### src/rtl/id_rom_search_if.sv
// Bus bundle for id_rom_search: direct-read port plus search request/result.
// Ports: rd_addr, rd_data, start, key, busy, done, match, match_idx.
interface id_rom_search_if #(
   parameter int ID_WIDTH  = 25,
   parameter int IDX_WIDTH = 3
);
   logic [IDX_WIDTH-1:0] rd_addr;
   logic [ID_WIDTH-1:0]  rd_data;
   logic                 start;
   logic [ID_WIDTH-1:0]  key;
   logic                 busy;
   logic                 done;
   logic                 match;
   logic [IDX_WIDTH-1:0] match_idx;

   modport master (
      output rd_addr, start, key,
      input  rd_data, busy, done, match, match_idx
   );

   modport slave (
      input  rd_addr, start, key,
      output rd_data, busy, done, match, match_idx
   );
endinterface

### src/rtl/id_rom_search.sv
// Fixed identifier ROM with a registered direct-read port and a
// sequential linear search engine (one entry compared per cycle).
// Ports: clk, rst (async active-high), bus (id_rom_search_if.slave):
//   rd_addr -> rd_data (1-cycle), start/key -> busy, done, match, match_idx.
module id_rom_search #(
   parameter int ID_WIDTH  = 25,
   parameter int DEPTH     = 5,
   parameter int IDX_WIDTH = 3
) (
   input logic          clk,
   input logic          rst,
   id_rom_search_if.slave bus
);

   typedef enum logic [1:0] {
      IDLE,
      SCAN,
      DONE
   } state_t;

   state_t               state_q;
   logic [ID_WIDTH-1:0]  key_q;
   logic [IDX_WIDTH-1:0] idx_q;
   logic [IDX_WIDTH-1:0] midx_q;
   logic                 busy_q;
   logic                 done_q;
   logic                 match_q;
   logic [ID_WIDTH-1:0]  rd_data_q;
   logic [ID_WIDTH-1:0]  rd_data_d;
   logic [ID_WIDTH-1:0]  scan_ent;
   logic                 hit;
   logic                 last;

   // Out-of-range addresses and unpopulated slots read as the reserved
   // empty value 0. Constants are narrowed/widened to ID_WIDTH.
   function automatic logic [ID_WIDTH-1:0] entry_f(
      input logic [IDX_WIDTH-1:0] a
   );
      logic [ID_WIDTH-1:0] v;
      v = '0;
      if (int'(a) < DEPTH) begin
         case (int'(a))
            0:       v = ID_WIDTH'(25'd25481340);
            1:       v = ID_WIDTH'(25'd25481395);
            2:       v = ID_WIDTH'(25'd25435478);
            3:       v = ID_WIDTH'(25'd25697485);
            4:       v = ID_WIDTH'(25'd25369875);
            default: v = '0;
         endcase
      end
      return v;
   endfunction

   always_comb begin
      rd_data_d = entry_f(bus.rd_addr);
      scan_ent  = entry_f(idx_q);
      // A zero key would otherwise hit every empty slot.
      hit       = (scan_ent == key_q) && (key_q != '0);
      last      = (idx_q == IDX_WIDTH'(DEPTH - 1));
   end

   always_ff @(posedge clk or posedge rst) begin
      if (rst) begin
         rd_data_q <= '0;
      end else begin
         rd_data_q <= rd_data_d;
      end
   end

   always_ff @(posedge clk or posedge rst) begin
      if (rst) begin
         state_q <= IDLE;
         key_q   <= '0;
         idx_q   <= '0;
         midx_q  <= '0;
         busy_q  <= 1'b0;
         done_q  <= 1'b0;
         match_q <= 1'b0;
      end else begin
         case (state_q)
            IDLE: begin
               done_q <= 1'b0;
               if (bus.start) begin
                  key_q   <= bus.key;
                  match_q <= 1'b0;
                  midx_q  <= '0;
                  idx_q   <= '0;
                  busy_q  <= 1'b1;
                  state_q <= SCAN;
               end
            end
            SCAN: begin
               if (hit) begin
                  match_q <= 1'b1;
                  midx_q  <= idx_q;
                  busy_q  <= 1'b0;
                  done_q  <= 1'b1;
                  state_q <= DONE;
               end else if (last) begin
                  match_q <= 1'b0;
                  midx_q  <= '0;
                  busy_q  <= 1'b0;
                  done_q  <= 1'b1;
                  state_q <= DONE;
               end else begin
                  idx_q <= idx_q + 1'b1;
               end
            end
            DONE: begin
               done_q  <= 1'b0;
               idx_q   <= '0;
               state_q <= IDLE;
            end
            default: begin
               busy_q  <= 1'b0;
               done_q  <= 1'b0;
               state_q <= IDLE;
            end
         endcase
      end
   end

   assign bus.rd_data   = rd_data_q;
   assign bus.busy      = busy_q;
   assign bus.done      = done_q;
   assign bus.match     = match_q;
   assign bus.match_idx = midx_q;

endmodule

### src/flat_wrapper.sv
// flat-port wrapper written by rule: the top's interface ports become plain ports
module id_rom_search_flat 
#(
   parameter int ID_WIDTH  = 25,
   parameter int DEPTH     = 5,
   parameter int IDX_WIDTH = 3
)
  (clk, rst, bus_rd_addr, bus_start, bus_key, bus_rd_data, bus_busy, bus_done, bus_match, bus_match_idx);
  id_rom_search_if #(.ID_WIDTH(ID_WIDTH), .IDX_WIDTH(IDX_WIDTH)) bus_i ();
  input logic clk;
  input logic rst;
  input wire logic [$bits(bus_i.rd_addr)-1:0] bus_rd_addr;
  input wire logic [$bits(bus_i.start)-1:0] bus_start;
  input wire logic [$bits(bus_i.key)-1:0] bus_key;
  output wire logic [$bits(bus_i.rd_data)-1:0] bus_rd_data;
  output wire logic [$bits(bus_i.busy)-1:0] bus_busy;
  output wire logic [$bits(bus_i.done)-1:0] bus_done;
  output wire logic [$bits(bus_i.match)-1:0] bus_match;
  output wire logic [$bits(bus_i.match_idx)-1:0] bus_match_idx;
  assign bus_i.rd_addr = bus_rd_addr;
  assign bus_i.start = bus_start;
  assign bus_i.key = bus_key;
  assign bus_rd_data = bus_i.rd_data;
  assign bus_busy = bus_i.busy;
  assign bus_done = bus_i.done;
  assign bus_match = bus_i.match;
  assign bus_match_idx = bus_i.match_idx;
  id_rom_search #(.ID_WIDTH(ID_WIDTH), .DEPTH(DEPTH), .IDX_WIDTH(IDX_WIDTH)) u_core (.clk(clk), .rst(rst), .bus(bus_i));
endmodule
### config.mk
export PLATFORM = ihp-sg13g2
export DESIGN_NAME = id_rom_search_flat
export DESIGN_NICKNAME = d
export VERILOG_FILES = /design/src/rtl/id_rom_search_if.sv /design/src/rtl/id_rom_search.sv /design/src/flat_wrapper.sv
export SDC_FILE = /design/constraint.sdc
export NUM_CORES = 1
export LEC_CHECK = 0
export ABC_AREA = 1
export BUFFER_PORTS_ARGS = -buffer_cell sg13g2_buf_2
export CORE_ASPECT_RATIO = 0.7
export CORE_MARGIN = 17
export CORE_UTILIZATION = 42
export DETAILED_ROUTE_END_ITERATION = 10
export PLACE_DENSITY_LB_ADDON = 0.12
export SYNTH_ARGS = -nofsm -noshare
export SYNTH_HDL_FRONTEND = slang
export SYNTH_SLANG_ARGS = --single-unit
### constraint.sdc
create_clock -name clk -period 3.5 [get_ports clk]
set_clock_uncertainty 0.2 [all_clocks]
set_input_delay 0.875 -clock clk [delete_from_list [all_inputs] [get_ports clk]]
set_output_delay 0.875 -clock clk [all_outputs]
set_load 0.01 [all_outputs]
==> flow_summary.json <==
{
  "outcome": "finished clean",
  "synth.most_common_cell": "nand2_1",
  "overflow": 0,
  "wire_per_inst_um": 22.3,
  "post_cts_resized": 0,
  "peakVddDrop_mv": 5.52,
  "diodes": 0,
  "synthCells": 311,
  "vias": 2060,
  "core-area_um2": 10500,
  "drt_pass1_iterations": 4,
  "dp_hpwl_um": 7000,
  "cts.sinks": 49,
  "grtUsagemetal3": 0.119,
  "area_growth_pct": 13.8,
  "period_minus_slack_ns": 1.85,
  "fin_tns_setup_ns": 0,
  "grt_pass1_vias": 2270,
  "drv_fanout": 0,
  "postRouteAntennaNets": 0,
  "ys.flop_type": "dfrbpq_1",
  "grt_max_degree": 9,
  "critPathRequiredTime_ns": 3.42,
  "hold_viol_final": 0,
  "dieArea_um2": 19600,
  "avgSynthCellArea_um2": 15.0,
  "vias_per_cell": 5.38,
  "period_share": 0.527,
  "ys_seq_area_frac": 0.513,
  "synth_commonest_cells": "nand2_1 (72), nor2_1 (52), dfrbpq_1 (49), inv_1 (29), mux2_1 (19)",
  "p_leak_uw": 0.344,
  "cts_max_level": 3,
  "grtUsagemetal2": 0.132,
  "final_cells": 383,
  "die_x_um": 160,
  "io_buffers": 56,
  "num_rows": 22,
  "n_tap_cell": 0,
  "yosysWarningCount": 1,
  "start_kind": "register",
  "antenna_found_initial": 0,
  "initial_core_util": 0.447,
  "arrival_ns": 1.77,
  "root_buffer": "buf_4",
  "yosysTopAreaCellShare": 0.513,
  "cp-end-kind": "register",
  "grt_pass1_wl_um": 13600,
  "use_metal4": 0,
  "io_pins": 62,
  "cts_setup_buffers": 0,
  "routed_wl_um": 8520,
  "ys_ff_latch": 49,
  "cts_max_path_buffers": 2,
  "grt_usage": 0.0625,
  "nets": 409,
  "busiest_layer": "Metal2",
  "cp_max_fo": 8,
  "dp_cells": 367,
  "relSlewSlack": 0.905,
  "hold_buffers": 0,
  "maxSlewViolCount": 0,
  "die_y_um": 122,
  "drt_iter0_markers": 39,
  "finalSetupViolCount": 0,
  "drive_gt1_frac": 0.222,
  "synth_area_um2": 4680,
  "drc": 0,
  "critPathKind": "register to register",
  "cts.clk_slew.worst_paths_ns": 0.05,
  "clk_latency_ns": 0.23,
  "cts_made_buffers": 9,
  "synthTopCellsByArea": "dfrbpq_1 (51%), nand2_1 (11%), nor2_1 (8.1%)",
  "maxCapViolations": 0,
  "synth_area_leader_cell": "dfrbpq_1",
  "cts_tree": "built",
  "hp-class": "register to register",
  "pwr_density_cell_nw_per_um2": 351,
  "yosysUniqueCellTypes": 21,
  "worstMarginPinSlew_ns": 0.237,
  "rsz0062_at_grt": "no",
  "fmax_ghz": 0.542,
  "gp_congestion": 0.488
}
==> path summary, 6_finish.rpt <==
path	cells after the start	slack [ns]	from	to
worst max-delay path	15	1.65	u_core.idx_q[2]	u_core.bus.match_idx[0]
min in group asynchronous	2	0.80	rst	u_core.bus.rd_data[3]
worst max register to register	15	1.65	u_core.idx_q[2]	u_core.bus.match_idx[0]
worst min-delay path	2	0.1	u_core.bus.match_idx[2]	u_core.bus.match_idx[2]
max in group asynchronous	4	1.80	rst	u_core.bus.rd_data[18]
worst min register to register	2	0.1	u_core.bus.match_idx[2]	u_core.bus.match_idx[2]
==> final cells by class <==
class                   instances  area, um2
clock buffers                   9        131
repair buffers                 69        602
fillers                       628       5140
tie cells                       5       36.3
inverters                      33        194
flip-flops and latches         49       2400
multi-input cells             211       1920
clock inverters                 7       38.1
==> metrics by stage <==
| stage | cell area (um2) | hold slack (ns) | setup slack [ns] | power (uW) | utilization |
|---|---|---|---|---|---|
| final | 5320 | 0.0951 | 1.65 | 1870 | 0.509 |
| after global routing | 5320 | 0.119 | 1.45 | 1990 | 0.509 |
| after CTS | 5320 | 0.0991 | 1.66 | 1880 | 0.509 |
| after detailed placement | 5150 | 0.0861 | 1.55 | 1650 | 0.493 |
| after global placement | 5150 | 0.0774 | 1.55 | 1650 | 0.493 |
| after floorplan | 4700 | 0.0696 | 1.36 | 1510 | - |
==> worst max-delay path, stage by stage, from the launching register on <==
cell and delay (ns):
dfrbpq_1 0.29, inv_4 0.05, buf_1 0.17, nand2_2 0.12, nand2_2 0.05, inv_1 0.04, nor2_2 0.05, nand2_1 0.06
nor2_1 0.06, nand2_1 0.08, nor2_2 0.07, nand2_2 0.08, nand2_2 0.07, nand3_1 0.21, nand2_1 0.07, nand2_1 0.06
==> layer usage <==
| layer | wire [um] | vias up | share of wire |
|---|---|---|---|
| Metal1 | - | 1126 | - |
| Metal2 | 3810 | 910 | 0.45 |
| Metal3 | 4670 | 20 | 0.55 |
| Metal4 | 23 | 4 | 0.0027 |
| Metal5 | 19 | - | 0.0022 |
==> state kept, by name (all words and copies together) (netlist names) <==
| name | count |
|---|---|
| u_core.key_q | 25 |
| u_core.bus.rd_data | 13 |
| u_core.bus.match_idx | 3 |
| u_core.idx_q | 3 |
| u_core.state_q | 2 |
| u_core.bus.busy | 1 |
| u_core.bus.done | 1 |
| u_core.bus.match | 1 |
==> power by group <==
| group | total [uW] | switching [uW] | internal (uW) |
|---|---|---|---|
| logic | 548 | 301 | 247 |
| registers | 1090 | 93.6 | 999 |
| clock network | 228 | 127 | 101 |
==> logic make-up after synthesis <==
logic type,count (synthesis),share of synthesized area
buf+inv,50,0.0749
mux,19,0.0737
compound gates,19,0.0384
simple gates,170,0.289
other cells,1,0.00155
xor+xnor,3,0.00931
flops,49,0.513
==> layout by cell type, fill, tap and decap left out <==
master / count
nand2_2: 9
inv_2: 2
nor2_1: 52
buf_2: 56
nand2_1: 72
inv_1: 36
nor2b_1: 7
buf_4: 9
xnor2_1: 3
nor2_2: 5
nand3_1: 17
inv_4: 2
nor2b_2: 2
dfrbpq_1: 49
nand2b_1: 4
buf_1: 13
a21oi_1: 12
nor3_1: 2
tielo: 5
o21ai_1: 5
a21o_1: 2
mux2_1: 19
Note: power is estimated with default switching activity, not from simulation.
